## src/rtl/oled_text_console_if.sv

```systemverilog
// Byte-stream input and OLED driver request bundle for oled_text_console.
// master = byte source plus driver side (testbench/system), slave = the console itself.
interface oled_text_console_if;
   localparam int unsigned DATA_W = 8;
   localparam int unsigned ROW_W  = 2;
   localparam int unsigned COL_W  = 4;

   logic [DATA_W-1:0] in_data;
   logic              in_valid;
   logic              in_ready;
   logic              drv_ready;
   logic              showchar;
   logic              clear;
   logic [DATA_W-1:0] charval;
   logic [ROW_W-1:0]  char_row;
   logic [COL_W-1:0]  char_col;
   logic              busy;

   modport master (
      output in_data, in_valid, drv_ready,
      input  in_ready, showchar, clear, charval, char_row, char_col, busy
   );

   modport slave (
      input  in_data, in_valid, drv_ready,
      output in_ready, showchar, clear, charval, char_row, char_col, busy
   );
endinterface

```

## src/rtl/oled_text_console.sv

```systemverilog
// Byte FIFO + 4x16 cursor tracker feeding one showchar/clear request at a time to the OLED driver.
// Optional feature: define OLED_CONSOLE_BACKSPACE_EN to interpret 0x08 as a destructive backspace.
module oled_text_console #(
   parameter int unsigned FIFO_DEPTH = 8
) (
   input logic              clk,
   input logic              rst,
   oled_text_console_if.slave bus
);

   localparam int unsigned AW     = (FIFO_DEPTH > 1) ? $clog2(FIFO_DEPTH) : 1;
   localparam int unsigned PW     = AW + 1;
   localparam int unsigned DATA_W = 8;
   localparam int unsigned ROW_W  = 2;
   localparam int unsigned COL_W  = 4;

   typedef enum logic [2:0] {
      S_IDLE,
      S_DECODE,
      S_ISSUE_C,
      S_ISSUE_K,
      S_ACK,
      S_DONE
   } state_t;

   state_t            state_q, state_d;
   logic [DATA_W-1:0] mem [FIFO_DEPTH];
   logic [PW-1:0]     wr_q, wr_d, rd_q, rd_d;
   logic [DATA_W-1:0] cmd_q, cmd_d;
   logic [DATA_W-1:0] charval_q, charval_d;
   logic [ROW_W-1:0]  row_q, row_d;
   logic [COL_W-1:0]  col_q, col_d;
   logic              show_q, show_d;
   logic              clr_q, clr_d;
   logic              kind_clr_q, kind_clr_d;
   logic              no_adv_q, no_adv_d;
   logic              in_ready_q, in_ready_d;
   logic              busy_q, busy_d;
   logic              empty, push;

   assign empty = (wr_q == rd_q);
   // in_ready_q always equals !full, so a push can never land on a full FIFO
   assign push  = bus.in_valid && in_ready_q;

   always_ff @(posedge clk) begin
      if (push) begin
         mem[wr_q[AW-1:0]] <= bus.in_data;
      end
   end

   // Next-state, cursor and request logic
   always_comb begin
      state_d    = state_q;
      wr_d       = push ? (wr_q + PW'(1)) : wr_q;
      rd_d       = rd_q;
      cmd_d      = cmd_q;
      charval_d  = charval_q;
      row_d      = row_q;
      col_d      = col_q;
      show_d     = 1'b0;
      clr_d      = 1'b0;
      kind_clr_d = kind_clr_q;
      no_adv_d   = no_adv_q;

      case (state_q)
         S_IDLE: begin
            if (!empty) begin
               cmd_d   = mem[rd_q[AW-1:0]];
               rd_d    = rd_q + PW'(1);
               state_d = S_DECODE;
            end
         end
         S_DECODE: begin
            state_d = S_IDLE;
            if (cmd_q inside {[8'h20:8'h7E]}) begin
               charval_d  = cmd_q;
               kind_clr_d = 1'b0;
               no_adv_d   = 1'b0;
               state_d    = S_ISSUE_C;
            end else begin
               case (cmd_q)
                  8'h0A: begin
                     col_d = '0;
                     row_d = row_q + ROW_W'(1);
                  end
                  8'h0D: col_d = '0;
                  8'h0C: begin
                     kind_clr_d = 1'b1;
                     no_adv_d   = 1'b0;
                     state_d    = S_ISSUE_K;
                  end
`ifdef OLED_CONSOLE_BACKSPACE_EN
                  // Erase by drawing a space one column back; the cursor stays there
                  8'h08: begin
                     if (col_q != '0) begin
                        col_d      = col_q - COL_W'(1);
                        charval_d  = 8'h20;
                        kind_clr_d = 1'b0;
                        no_adv_d   = 1'b1;
                        state_d    = S_ISSUE_C;
                     end
                  end
`endif
                  default: ;
               endcase
            end
         end
         S_ISSUE_C: begin
            if (bus.drv_ready) begin
               show_d  = 1'b1;
               state_d = S_ACK;
            end
         end
         S_ISSUE_K: begin
            if (bus.drv_ready) begin
               clr_d   = 1'b1;
               state_d = S_ACK;
            end
         end
         S_ACK: begin
            if (!bus.drv_ready) begin
               state_d = S_DONE;
            end
         end
         S_DONE: begin
            if (bus.drv_ready) begin
               state_d = S_IDLE;
               if (kind_clr_q) begin
                  row_d = '0;
                  col_d = '0;
               end else if (!no_adv_q) begin
                  col_d = col_q + COL_W'(1);
                  if (col_q == COL_W'(15)) begin
                     row_d = row_q + ROW_W'(1);
                  end
               end
            end
         end
         default: state_d = S_IDLE;
      endcase

      // Registered status reflects the post-edge FIFO/FSM state
      in_ready_d = !((wr_d[PW-1] != rd_d[PW-1]) && (wr_d[AW-1:0] == rd_d[AW-1:0]));
      busy_d     = (wr_d != rd_d) || (state_d != S_IDLE);
   end

   always_ff @(posedge clk) begin
      if (rst) begin
         state_q    <= S_IDLE;
         wr_q       <= '0;
         rd_q       <= '0;
         cmd_q      <= '0;
         charval_q  <= '0;
         row_q      <= '0;
         col_q      <= '0;
         show_q     <= 1'b0;
         clr_q      <= 1'b0;
         kind_clr_q <= 1'b0;
         no_adv_q   <= 1'b0;
         in_ready_q <= 1'b1;
         busy_q     <= 1'b0;
      end else begin
         state_q    <= state_d;
         wr_q       <= wr_d;
         rd_q       <= rd_d;
         cmd_q      <= cmd_d;
         charval_q  <= charval_d;
         row_q      <= row_d;
         col_q      <= col_d;
         show_q     <= show_d;
         clr_q      <= clr_d;
         kind_clr_q <= kind_clr_d;
         no_adv_q   <= no_adv_d;
         in_ready_q <= in_ready_d;
         busy_q     <= busy_d;
      end
   end

   assign bus.in_ready = in_ready_q;
   assign bus.showchar = show_q;
   assign bus.clear    = clr_q;
   assign bus.charval  = charval_q;
   assign bus.char_row = row_q;
   assign bus.char_col = col_q;
   assign bus.busy     = busy_q;

endmodule
```

## src/flat_wrapper.sv

```systemverilog
// flat-port wrapper written by rule: the top's interface ports become plain ports
module oled_text_console_flat 
#(
   parameter int unsigned FIFO_DEPTH = 8
)
  (clk, rst, bus_in_data, bus_in_valid, bus_drv_ready, bus_in_ready, bus_showchar, bus_clear, bus_charval, bus_char_row, bus_char_col, bus_busy);
  oled_text_console_if bus_i ();
  input logic clk;
  input logic rst;
  input wire logic [$bits(bus_i.in_data)-1:0] bus_in_data;
  input wire logic [$bits(bus_i.in_valid)-1:0] bus_in_valid;
  input wire logic [$bits(bus_i.drv_ready)-1:0] bus_drv_ready;
  output wire logic [$bits(bus_i.in_ready)-1:0] bus_in_ready;
  output wire logic [$bits(bus_i.showchar)-1:0] bus_showchar;
  output wire logic [$bits(bus_i.clear)-1:0] bus_clear;
  output wire logic [$bits(bus_i.charval)-1:0] bus_charval;
  output wire logic [$bits(bus_i.char_row)-1:0] bus_char_row;
  output wire logic [$bits(bus_i.char_col)-1:0] bus_char_col;
  output wire logic [$bits(bus_i.busy)-1:0] bus_busy;
  assign bus_i.in_data = bus_in_data;
  assign bus_i.in_valid = bus_in_valid;
  assign bus_i.drv_ready = bus_drv_ready;
  assign bus_in_ready = bus_i.in_ready;
  assign bus_showchar = bus_i.showchar;
  assign bus_clear = bus_i.clear;
  assign bus_charval = bus_i.charval;
  assign bus_char_row = bus_i.char_row;
  assign bus_char_col = bus_i.char_col;
  assign bus_busy = bus_i.busy;
  oled_text_console #(.FIFO_DEPTH(FIFO_DEPTH)) u_core (.clk(clk), .rst(rst), .bus(bus_i));
endmodule
```

## config.mk

```make
export PLATFORM = ihp-sg13g2
export DESIGN_NAME = oled_text_console_flat
export DESIGN_NICKNAME = d
export VERILOG_FILES = /design/src/rtl/oled_text_console_if.sv /design/src/rtl/oled_text_console.sv /design/src/flat_wrapper.sv
export SDC_FILE = /design/constraint.sdc
export NUM_CORES = 1
export LEC_CHECK = 0
export ABC_AREA = 0
export BUFFER_PORTS_ARGS = -buffer_cell sg13g2_buf_2
export CORE_MARGIN = 20
export CORE_UTILIZATION = 60
export CTS_CLUSTER_DIAMETER = 100
export CTS_CLUSTER_SIZE = 6
export DETAILED_ROUTE_END_ITERATION = 12
export PLACE_DENSITY_LB_ADDON = 0.12
export SETUP_SLACK_MARGIN = 0.3
export SYNTH_ARGS = -nofsm -noshare
export SYNTH_HDL_FRONTEND = slang
export SYNTH_SLANG_ARGS = --single-unit
```

## constraint.sdc

```tcl
create_clock -name clk -period 1.6 [get_ports clk]
set_clock_uncertainty 0.15 [all_clocks]
set_input_delay 0.32 -clock clk [delete_from_list [all_inputs] [get_ports clk]]
set_output_delay 0.32 -clock clk [all_outputs]
set_load 0.02 [all_outputs]
```

==> results list, run 1 <==
- After detailed routing, the wire length on Metal2 is 7.93 mm.
- Pins over their fanout limit: 1
- Average wire length per cell after detail routing: 24.1 microns
* Required time of the critical path: 1670 ps
- Total grt overflow: 0
- Counting cells, the worst reg-to-reg path comes to 7.
- Setup repair after global routing could not meet its margin everywhere.
- Leaving out fill and tap cells, the most frequent cell in the layout is sg13g2_tiehi.
* First-pass GRT wire length: about 23 mm
* Mapped Area: 9050 sq um
* Non-Filler Instances: 604
- For this run, the number of Yosys warnings is 1.
- The number of placed instances, taps included, is 542.
- Summed over all cells, the static leakage comes to slightly below 300 nW.
- Across the VDD grid, the largest voltage drop is 13.0 mV.
- Largest fanout on the critical path: 5
* Final hold slack: a little over 50 ps
- STA classifies the critical path endpoint as a flop.
- Antenna viol nets, final: 0
- H-Tree Level Count: 4
- I/O pins: 30
- Pre-CTS setup slack: between 100 and 150 ps
* Synthesized area per cell: 21.7 sq um
* TritonCTS clock tree: done
- In this run, the clock network consumes 18.7% of the power.
- Combinational Power Share: 22.8%
- Seq cells post-synth: approximately 100
- The cell family contributing the most delay on the critical path is simple AND/OR/NAND/NOR gates.
- The via count of the first global-routing pass was ~3,600.
- Clock buffer count from CTS: 17
- For this configuration, the core starts out at a cell density of 63.1%.
- Cell internal power was estimated by the tool at 5.87 mW.
- Share of layout cells above drive strength 1: 19.0%
* Final layout net count: around 610
- Post-layout min period: 1340 ps
- Die width: 163 microns
- The longest clock path from root to sink contains 2 buffers.
- Pin count of the biggest net entering global routing: 17
* Type of the worst setup path: reg2reg
- Switching share of total power: 21.5%
* TritonCTS sink count: 102
- Leading cell types in the layout, fill and taps excluded: sg13g2_tiehi (102), sg13g2_dfrbpq_1 (84), sg13g2_mux2_1 (65)
* Switch Pwr: 1.61 mW
* Clock-pin slew on the worst setup and hold paths: 40 ps
* Period utilization: 83.7%
- Metal3 wire len: 6.23 mm
- Class of the tightest hold or removal check: in2reg
- Tap insertion was completed with 0 tapcells.
* Final-report setup violation count: 0
- Dividing the detail-routed via count by the number of cells gives 5.73.
* Arrival time at the worst endpoint: 1400 ps
* I/O Buffers: 29
- The first routing iteration left 170 violations.
* Startpoint type of the worst setup path: flop
* Max-capacitance violation count: 0
* Chip height: approximately 160 microns
* Sum of internal, switching and leakage power: 7.48 mW
- Of the total power, registers draw 58.5%.
- Hold Path Stages: 3
- Crit path cell chain: nor4_2, nor2b_2, a221oi_1, or3_1, buf_1, a21oi_2, nor2_2
- Final worst slack: 261 ps
- At the end of the flow the core is filled with cells to about three quarters.
- Delay of the slowest critical-path stage: 220 ps
- After floorplanning, the core was divided into 31 placement rows.
- Dividing total power by cell area gives a power density of approximately 690 nW/um^2.
- The congestion estimate from routability-driven global placement came to 0.473.
* Floorplan Core Area: 14,300 sq um
- Summed over all nets, the half-perimeter wirelength after detailed placement is slightly above 10 mm.
- Status: complete, but fails checks
- Sequential cell area fraction in the yosys report: 55.2%
- Area growth from synthesis to layout: 20.0%
* Instance count of the mapped netlist: 417
- The die covers between 20,000 and 30,000 sq um.
- Violated checks: fanout limit
* Root Buffer: sg13g2_buf_4
- Metal4 Routed Length: 386 microns
- For this run, the leading register cell type out of synthesis is sg13g2_dfrbpq_1.
- In this run the number of cells on the critical path is 7.
- Antenna violations before repair: 0
- In the routed design, unresolved DRC markers number 0.
- GRT Resource Usage Total: ~7.6%
* Post-layout instance area: around 11,000 sq um
* Diodes inserted: 0
* Cell area after placement: 9910 sq um
- The synthesized netlist contains 36 unique library cells.
- At the pin with the least slew margin, the transition time is roughly 320 ps.
* Fin Setup TNS: 0 ps
* Fmax achieved: about 750 MHz
- Post-detailed-routing wire length: 14.6 mm
* Detailed-router iteration count before antenna repair: 4
- Via total after detailed routing: between 3,000 and 4,000
* Relative max-transition margin: ~87%
- The final max-slew violation count came to 0.
* Critical-path cell with the highest stage delay: sg13g2_or3_1
* Buffer and inverter count on the worst path: 1
- Clock latency at the later pin of the worst-skew pair: roughly 340 ps
- The number of failing hold endpoints at the final stage came to 0.
==> power by group through the flow <==
stage          logic, mW  registers, mW  clock network, mW
4_1_cts             1.44           4.37               1.42
6_report            1.70           4.38               1.40
3_5_place_dp        1.30           4.42                  0
3_3_place_gp        1.25           4.40                  0
2_1_floorplan       1.10           4.34                  0
5_1_grt             1.84           4.41               1.51
==> kinds of logic after synthesis <==
logic type / Yosys count / synth area share (%)
simple gates: 123 / 12.4
flops: 102 / 55.2
mux: 81 / 19.8
compound gates: 47 / 4.81
buf+inv: 46 / 5.01
xor+xnor: 17 / 2.73
other cells: 1 / 0.0802
==> Yosys cell counts, types with 4 or more instances <==
library cell     count  area share, %
sg13g2_inv_1         9           0.54
sg13g2_buf_1        24            1.9
sg13g2_mux2_1       65             13
sg13g2_nor4_1        5           0.60
sg13g2_nand2_1      23            1.8
sg13g2_a21oi_1      37            3.7
sg13g2_o21ai_1       8           0.80
sg13g2_and2_1        5           0.50
sg13g2_nor2b_1      16            1.6
sg13g2_xor2_1        4           0.64
sg13g2_xnor2_1      13            2.1
sg13g2_dfrbpq_1    102             55
sg13g2_buf_4         6           0.96
sg13g2_mux4_1       16            6.7
sg13g2_nand3_1       4           0.40
sg13g2_nor3_1        6           0.60
sg13g2_nand4_1       7           0.84
sg13g2_nor2_1       35            2.8
==> worst paths after layout <==
check | to | slack (ps) | start
worst max-delay path | u_core.bus.char_col[0] | 260 | u_core.cmd_q[5]
worst min-delay path | u_core.state_q[2] | 50 | bus_drv_ready
worst max register to register | u_core.bus.char_col[0] | 260 | u_core.cmd_q[5]
worst min register to register | u_core.bus.charval[7] | 130 | u_core.bus.charval[7]
==> repair_timing <==
action,CTS,global route
setup buffers,19,15
cloned,0,0
resized for setup,23,37
pin swaps,12,14
hold buffers,1,0
setup endpoints to repair,48,62
hold endpoints to repair,3,0
==> worst min-delay path: stages <==
cell and delay [ps]:
sg13g2_buf_2 80, sg13g2_nand2_1 40, sg13g2_a21oi_1 60
==> area by class of cell <==
cell class | instances | area (sq um)
Fill cell | 574 | 3480
Timing Repair Buffer | 96 | 934
Inverter | 9 | 54.4
Clock buffer | 17 | 392
Multi-Input combinational cell | 268 | 3660
Clock inverter | 10 | 54.4
Sequential cell | 102 | 5030
Tie cell | 102 | 740
==> layer usage <==
| layer | global-route usage [%] | share of wire, % |
|---|---|---|
| Metal5 | 0 | 0.11 |
| Metal4 | 0.155 | 2.7 |
| Metal3 | 11.8 | 43 |
| Metal2 | 19.5 | 54 |
==> sequential cells by signal (all words and copies together) (netlist names) <==
register	cells
u_core.bus.busy	1
u_core.bus.char_col	4
u_core.bus.char_row	2
u_core.bus.charval	8
u_core.bus.clear	1
u_core.bus.in_ready	1
u_core.bus.showchar	1
u_core.cmd_q	8
u_core.kind_clr_q	1
u_core.mem	64
u_core.rd_q	4
u_core.state_q	3
u_core.wr_q	4
No activity file was read; power rests on OpenSTA's default activity.
==> run 2: changes to the inputs <==
clock period = 1.3 ns   (was 1.6 ns; I/O delays follow)
==> run 2 against run 1 <==
Compared with the run above: the flow finishes with violations (fanout limit, setup timing); worst hold slack got worse by 30 ps; final cell count rose by 10%; combinational power rose by 60%; critical path type unchanged; first-iteration DRC count rose by 55%; flip-flop and latch count did not move; setup slack got worse by 400 ps.
==> results list, run 2 (synthesized netlist as in run 1, its figures left out) <==
- Status: complete, but fails checks (unchanged)
* Violated checks: fanout limit, setup timing (was fanout limit)
- The x dimension of the die is 163 microns (unchanged).
* Total routed wire length on the Metal2 layer: 9.91 mm (was 7.93 mm)
- The sort of element at the start of the critical path was a flop (unchanged).
* Diodes inserted: 0 (unchanged)
* Post-detailed-routing wire length: 17.7 mm (was 14.6 mm)
- The clock sink count was 102 (unchanged).
- The layout cell share with drive strength beyond 1 came to 32.4% (was 19.0%).
* Pins over their fanout limit: 1 (unchanged)
- The clock tree from TritonCTS is done (unchanged).
* Number of cell rows: 31 (unchanged)
- The die height is 163 microns (unchanged).
- The detailed-router iteration count before antenna repair is 4 (unchanged).
* Class of the tightest hold or removal check: in2reg (unchanged)
- The weighted congestion at the end of routability-driven global placement came to 0.473 (about the same).
* Period utilization: 111% (was 83.7%)
* Pin count of the biggest net entering global routing: 17 (unchanged)
- The count of buffers inserted at the top-level ports came to 29 (unchanged).
- The power density relative to cell area is 805 nW/um^2 (was 688 nW/um^2).
* Max clock buf depth: 2 (unchanged)
- The shortest clock period the worst path allows after layout came to 1440 ps (was 1340 ps).
* Worst Reg2Reg Path Length in Cells: 7 (unchanged)
- Largest fanout on the critical path: 4 (was 5)
- Clock latency at the later pin of the worst-skew pair: 340 ps (about the same)
- The Metal4 routed wirelength came to 930 microns (was 386 microns).
* H-Tree Level Count: 4 (unchanged)
* Floorplan Core Area: 14,300 sq um (unchanged)
- Pre-CTS setup slack: -114 ps (was 125 ps)
* Final-report hold violation count: 0 (unchanged)
* Clock-pin slew on the worst setup and hold paths: 40 ps (about the same)
- The post-route total power came to 9.89 mW (was 7.48 mW).
- The effective utilization at floorplan was 63.1% (unchanged).
* DIE AREA: 26,500 sq um (unchanged)
- Max-capacitance violation count: 0 (unchanged)
- The final max-slew violation count is 0 (unchanged).
- The leakage dissipation was 250 nW (was 289 nW).
* Critical path endpoint category: flop (unchanged)
* Via total after detailed routing: 3,881 (was 3,458)
* R2r endpoint: u_core.bus.char_row[1] (was u_core.bus.char_col[0])
- Arrival time at the worst endpoint: 1500 ps (was 1400 ps)
* Hold Path Stages: 2 (was 3)
- The final layout net count came to 665 (was 608).
* GRT Resource Usage Total: 8.31% (was 7.62%)
- Post-route DRC: 0 (unchanged)
- The destination of the worst hold path is u_core.mem[0][2] (was u_core.state_q[2]).
* Required time of the critical path: 1360 ps (was 1670 ps)
* Relative max-transition margin: 91.1% (was 87.3%)
* Final-report setup violation count: 16 (was 0)
- Max reg flops: 64 (unchanged)
- The total global routing overflow is 0 (unchanged).
- Well tap count: 0 (unchanged)
* Leading cell types in the layout, fill and taps excluded: sg13g2_tiehi (102), sg13g2_buf_1 (73), sg13g2_dfrbpq_1 (69) (was sg13g2_tiehi (102), sg13g2_dfrbpq_1 (84), sg13g2_mux2_1 (65))
- Setup repair after global routing missed its margin: yes (unchanged)
- Antenna viol nets, final: 0 (unchanged)
- Average wire length per cell after detail routing: 26.6 microns (was 24.1 microns)
- Antenna violations before repair: 0 (unchanged)
* Via count of the first global-routing pass: 3,785 (was 3,616)
- Final worst slack: -139 ps (was 261 ps)
- The kind of critical path is reg2reg (unchanged).
* Fmax achieved: 695 MHz (was 747 MHz)
- The startpoint of the most critical register-to-register path is u_core.cmd_q[1] (was u_core.cmd_q[5]).
- Post-detailed-placement half-perimeter wirelength: 10.5 mm (was 10.4 mm)
- Worst VDD drop: 18.8 mV (was 13.0 mV)
- The launch instance of the worst min-delay path is bus_in_data[2] (was bus_drv_ready).
* DR vias/cell: 5.83 (was 5.73)
* Metal3 wire len: 6.91 mm (was 6.23 mm)
- Root Buffer: sg13g2_buf_4 (unchanged)
- First-pass GRT wire length: 24.9 mm (was 22.9 mm)
- Count of routing violations after the opening detailed-route iteration: 264 (was 170)
- Area growth from synthesis to layout: 35.8% (was 20.0%)
- The transition at the pin with the smallest max-transition slack was 223 ps (was 318 ps).
- Worst R2R Setup Slack: -140 ps (was 260 ps)
- Clock buffer count from CTS: 17 (unchanged)
- The most common cell after layout, fill and taps aside is sg13g2_tiehi (unchanged).
- I/O pins: 30 (unchanged)
## run 2: changes by cell type in the layout (fill, tap and decap cells not counted), moves of 24 or more
cell,previous run,this run
sg13g2_a21oi_1,33,9
sg13g2_buf_8,21,52
sg13g2_buf_1,36,73
sg13g2_a21oi_2,4,28
## run 2: worst max-delay path, stage by stage, from the launching register on
cell	delay [ps]
sg13g2_dfrbpq_2	210
sg13g2_nand2_1	60
sg13g2_nor3_1	190
sg13g2_a21oi_2	110
sg13g2_or4_2	260
sg13g2_buf_1	100
sg13g2_nand3b_1	150
sg13g2_a21oi_1	90
## run 2: per-layer routing
| metal | global-route usage, % | part of all wire [%] | vias to the layer above |
|---|---|---|---|
| Metal5 | 0 | 0 | - |
| Metal4 | 0 | 5.2 | 0 |
| Metal3 | 12.1 | 39 | 133 |
| Metal2 | 22.3 | 56 | 1809 |
| Metal1 | - | - | 1939 |
## run 2: per-stage QoR
step | hold WS, ps | TNS [ps] | instance area [sq um] | util [%] | cells
after global placement | 120 | -73.8 | 10500 | 72.9 | 577
final | 21.4 | -657 | 12300 | 85.7 | 666
after floorplan | 124 | -16.9 | 10000 | - | 518
after detailed placement | 128 | -265 | 10500 | 72.9 | 577
after CTS | 6.49 | -12.2 | 12000 | 83.4 | 646
after global routing | 1.01 | -1790 | 12300 | 85.7 | 666
## run 2: cell type report
type / instances / area [sq um]
Clock buffer: 22 / 428
Clock inverter: 10 / 54.4
Fill cell: 407 / 2050
Inverter: 9 / 56.2
Multi-Input combinational cell: 268 / 3950
Sequential cell: 102 / 5060
Tie cell: 102 / 740
Timing Repair Buffer: 153 / 2000
## run 2: worst max path at each step
stage / cells after the start / start / slack (ps) / to
6_report: 7 / u_core.cmd_q[1] / -140 / u_core.bus.char_row[1]
3_5_place_dp: 7 / bus_in_valid / -110 / u_core.bus.busy
4_1_cts: 7 / u_core.cmd_q[5] / -10 / u_core.bus.char_row[1]
5_1_grt: 7 / u_core.cmd_q[1] / -160 / u_core.bus.char_row[1]
3_3_place_gp: 7 / bus_in_valid / -40 / u_core.bus.in_ready
2_1_floorplan: 7 / bus_in_valid / -20 / u_core.bus.busy
## run 2: power breakdown
| part | switching [mW] | internal, mW |
|---|---|---|
| registers | 0.262 | 5.12 |
| clock network | 0.784 | 0.995 |
| logic | 1.25 | 1.48 |
| total | 2.29 | 7.60 |
## run 2: repair_timing
item / CTS / global route
setup buffers: 35 / 19
hold buffers: 2 / 1
cloned: 0 / 0
endpoints found under the setup margin: 115 / 118
gates resized for setup: 108 / 40
hold endpoints to repair: 4 / 3
pin swaps: 31 / 23
==> run 3: changes to the inputs <==
CELL_PAD_IN_SITES_DETAIL_PLACEMENT = 1   (was not set)
CELL_PAD_IN_SITES_GLOBAL_PLACEMENT = 1   (was not set)
CORE_UTILIZATION = 51   (was 60)
==> run 3 against run 2 <==
Compared with the run above: the run still ends with fanout limit, setup timing unresolved; critical endpoint unchanged; first-iteration DRC count increased by 53%; clock power increased by 6%; final area increased by 2.0%; critical path type unchanged.
==> results list, run 3 (synthesized netlist as in run 1, its figures left out) <==
- Status: complete, but fails checks (unchanged).
* Violated checks: fanout limit, setup timing (unchanged)
- Antenna viol nets, final: 0 (unchanged)
* Leading cell types in the layout, fill and taps excluded: sg13g2_tiehi (102), sg13g2_buf_1 (78), sg13g2_dfrbpq_1 (71) (was sg13g2_tiehi (102), sg13g2_buf_1 (73), sg13g2_dfrbpq_1 (69))
* Post-detailed-placement half-perimeter wirelength: 11.7 mm (was 10.5 mm)
- The data arrival time of the critical path is 1610 ps (was 1500 ps).
- Root Buffer: sg13g2_buf_4 (unchanged)
* Floorplan Core Area: 17,100 sq um (was 14,300 sq um)
* Well tap count: 0 (unchanged)
- Utilization of the core after routing: 73.3% (was 85.7%)
* Power density over cell area: 832 nW/um^2 (was 805 nW/um^2)
- The full die area is 30,000 sq um (was 26,500 sq um).
- The destination of the worst hold path was u_core.mem[0][1] (was u_core.mem[0][2]).
* GRT Resource Usage Total: 9.41% (was 8.31%)
- I/O Buffers: 29 (unchanged)
* Clock latency at the later pin of the worst-skew pair: 340 ps (about the same)
* Relative max-transition margin: 90.1% (was 91.1%)
- Area growth from synthesis to layout: 38.4% (was 35.8%)
- The length of routed Metal3 wiring is 8.71 mm (was 6.91 mm).
- Antenna violations before repair: 0 (unchanged)
* Clock buffer count from CTS: 17 (unchanged)
- Share of layout cells above drive strength 1: 31.6% (was 32.4%)
- The number of endpoints failing setup at the final stage is 40 (was 16).
* R2r endpoint: u_core.bus.char_row[1] (unchanged)
- Area taken by flip-flops and latches: 5050 sq um (was 5060 sq um)
- Filler cells: 934 (was 407)
* TritonCTS clock tree: done (unchanged)
* Pin count of the biggest net entering global routing: 17 (unchanged)
- DR vias/cell: 6.48 (was 5.83)
- The remaining routing DRC violations was 0 (unchanged).
- Post-layout min period: 1540 ps (was 1440 ps)
* CP Launch Point: u_core.cmd_q[1] (unchanged)
- Die width: 173 microns (was 163 microns)
- Via count of the first global-routing pass: 4,260 (was 3,785)
- The maximum root-to-sink buffer count is 2 (unchanged).
- The cell type of the slowest stage on the worst timing path is sg13g2_or4_2 (unchanged).
- The transition at the pin with the smallest max-transition slack is 248 ps (was 223 ps).
* Via total after detailed routing: 4,372 (was 3,881)
- Final layout net count: 674 (was 665)
- The largest voltage drop on the vdd net came to 7.59 mV (was 18.8 mV).
* Worst R2R Setup Slack: -240 ps (was -140 ps)
* Total routed wire length on the Metal2 layer: 14.0 mm (was 9.91 mm)
- Initial standard-cell utilization of the core: 53.0% (was 63.1%)
- Number of gates on the worst path with buffers counted: 7 (unchanged)
- R2R Path Start: u_core.cmd_q[1] (unchanged)
- The detailed-router iteration count before antenna repair is 5 (was 4).
* Sum of internal, switching and leakage power: 10.4 mW (was 9.89 mW)
- Critical path endpoint category: flop (unchanged)
- The sort of element at the start of the critical path was a flop (unchanged).
- The post-route non-filler standard cell count came to 675 (was 666).
* Average wire length per cell after detail routing: 36.6 microns (was 26.6 microns)
- The number of ports placed on the die boundary is 30 (unchanged).
- Number of cell rows: 34 (was 31)
- Last weighted congestion value of the routability-driven placer: 0.497 (was 0.473)
- The diode insertion count for antenna repair came to 0 (unchanged).
- The die height is 173 microns (was 163 microns).
- The number of max-fanout violations in the final report was 1 (unchanged).
* Final worst slack: -243 ps (was -139 ps)
- Total grt overflow: 0 (unchanged)
* Fmax achieved: 648 MHz (was 695 MHz)
- The fraction of the cycle the final worst path needs came to 119% (was 111%).
- Type of the worst setup path: reg2reg (unchanged)
* Final slew viol count: 0 (unchanged)
- Final-report hold violation count: 0 (unchanged)
- The number of instances in the placed design was 579 (was 577).
* First-pass GRT wire length: 31.8 mm (was 24.9 mm)
* Final hold slack: 20.7 ps (was 21.4 ps)
* Leading cell type in the layout, fill and taps excluded: sg13g2_tiehi (unchanged)
* Required time of the critical path: 1370 ps (was 1360 ps)
* Count of routing violations after the opening detailed-route iteration: 405 (was 264)
- Max-capacitance violation count: 0 (unchanged)
* Pre-CTS setup slack: -92.1 ps (was -114 ps)
- Setup repair after global routing missed its margin: yes (unchanged)
* Hold Path Stages: 2 (unchanged)
- Start point of the worst hold path: bus_in_data[1] (was bus_in_data[2])
* Buffer and inverter count on the worst path: 1 (unchanged)
* Kind of cell with the highest combined delay on the critical path: simple AND/OR/NAND/NOR gates (unchanged)
- The final wirelength was 24.7 mm (was 17.7 mm).
- Crit path cell chain: nand2_1, nor3_1, a21oi_2, or4_2, buf_8, nand3b_1, a21oi_1 (was nand2_1, nor3_1, a21oi_2, or4_2, buf_1, nand3b_1, a21oi_1)
- The area of the multi-input gates is 3940 sq um (was 3950 sq um).
- The number of cells on the worst reg-to-reg path was 7 (unchanged).
- The number of flip-flops under the largest register name is 64 (unchanged).
- TritonCTS sink count: 102 (unchanged)
* Metal4 Routed Length: 1.96 mm (was 930 microns)
* Largest fanout on the critical path: 4 (unchanged)
* Clock-pin slew on the worst setup and hold paths: 40 ps (about the same)
- Delay of the slowest critical-path stage: 280 ps (was 260 ps)
- The worst hold path class is in2reg (unchanged).
- H-Tree Level Count: 4 (unchanged)
- Static Leak: 319 nW (was 250 nW)
==> run 3: cell types whose count changed in the layout (fill, tap and decap cells not counted), moves of 5 or more <==
cell	previous run	this run
sg13g2_buf_2	38	31
sg13g2_dlygate4sd3_1	2	8
sg13g2_buf_8	52	57
sg13g2_nand2_1	6	12
sg13g2_buf_1	73	78
sg13g2_nor2b_1	13	8
sg13g2_nor2b_2	4	9
sg13g2_nand2_2	19	13
==> run 3: report_power, final <==
| part | internal [mW] | total (mW) | switching [mW] |
|---|---|---|---|
| combinational | 1.60 | 3.13 | 1.52 |
| sequential | 5.12 | 5.42 | 0.297 |
| clock | 0.997 | 1.89 | 0.890 |
| total | 7.72 | 10.4 | 2.71 |
==> run 3: repair_timing <==
| action | CTS | global route |
|---|---|---|
| endpoints found under the setup margin | 115 | 119 |
| resized for setup | 118 | 33 |
| setup buffers | 40 | 16 |
| pin swaps | 44 | 19 |
| endpoints found under the hold margin | 5 | 23 |
| hold buffers | 3 | 5 |
==> run 3: worst max path at each step <==
stage                                   endpoint  slack (ps)
after floorplan                  u_core.bus.busy         -20
after global placement       u_core.bus.in_ready         -40
after detailed placement         u_core.bus.busy         -90
after CTS                 u_core.bus.char_row[1]         -70
after global routing           u_core.state_q[0]        -250
final                     u_core.bus.char_row[1]        -240
==> run 3: layout make-up <==
type                            count  share of cell area [%]
Sequential cell                   102                    40.3
Multi-Input combinational cell    268                    31.5
Timing Repair Buffer              162                    18.0
Tie cell                          102                    5.91
Clock buffer                       22                    3.42
Inverter                            9                   0.449
Clock inverter                     10                   0.434
==> run 3: worst reg2reg max path, stage delays in order (launching register included) <==
cell and delay (ps):
sg13g2_dfrbpq_2 240, sg13g2_nand2_1 70, sg13g2_nor3_1 210, sg13g2_a21oi_2 130, sg13g2_or4_2 280, sg13g2_buf_8 100, sg13g2_nand3b_1 150, sg13g2_a21oi_1 110
==> run 3: metal layers <==
metal   part of all wire [%]  track usage, %
Metal4                   7.9           0.389
Metal5                  0.11               0
Metal3                    35            12.6
Metal2                    57            26.4
==> run 3: through the flow <==
stage	TNS, ps	area, sq um
2_1_floorplan	-16.9	10000
3_3_place_gp	-310	10500
3_5_place_dp	-1090	10500
4_1_cts	-83.5	12200
5_1_grt	-5360	12500
6_report	-2980	12500
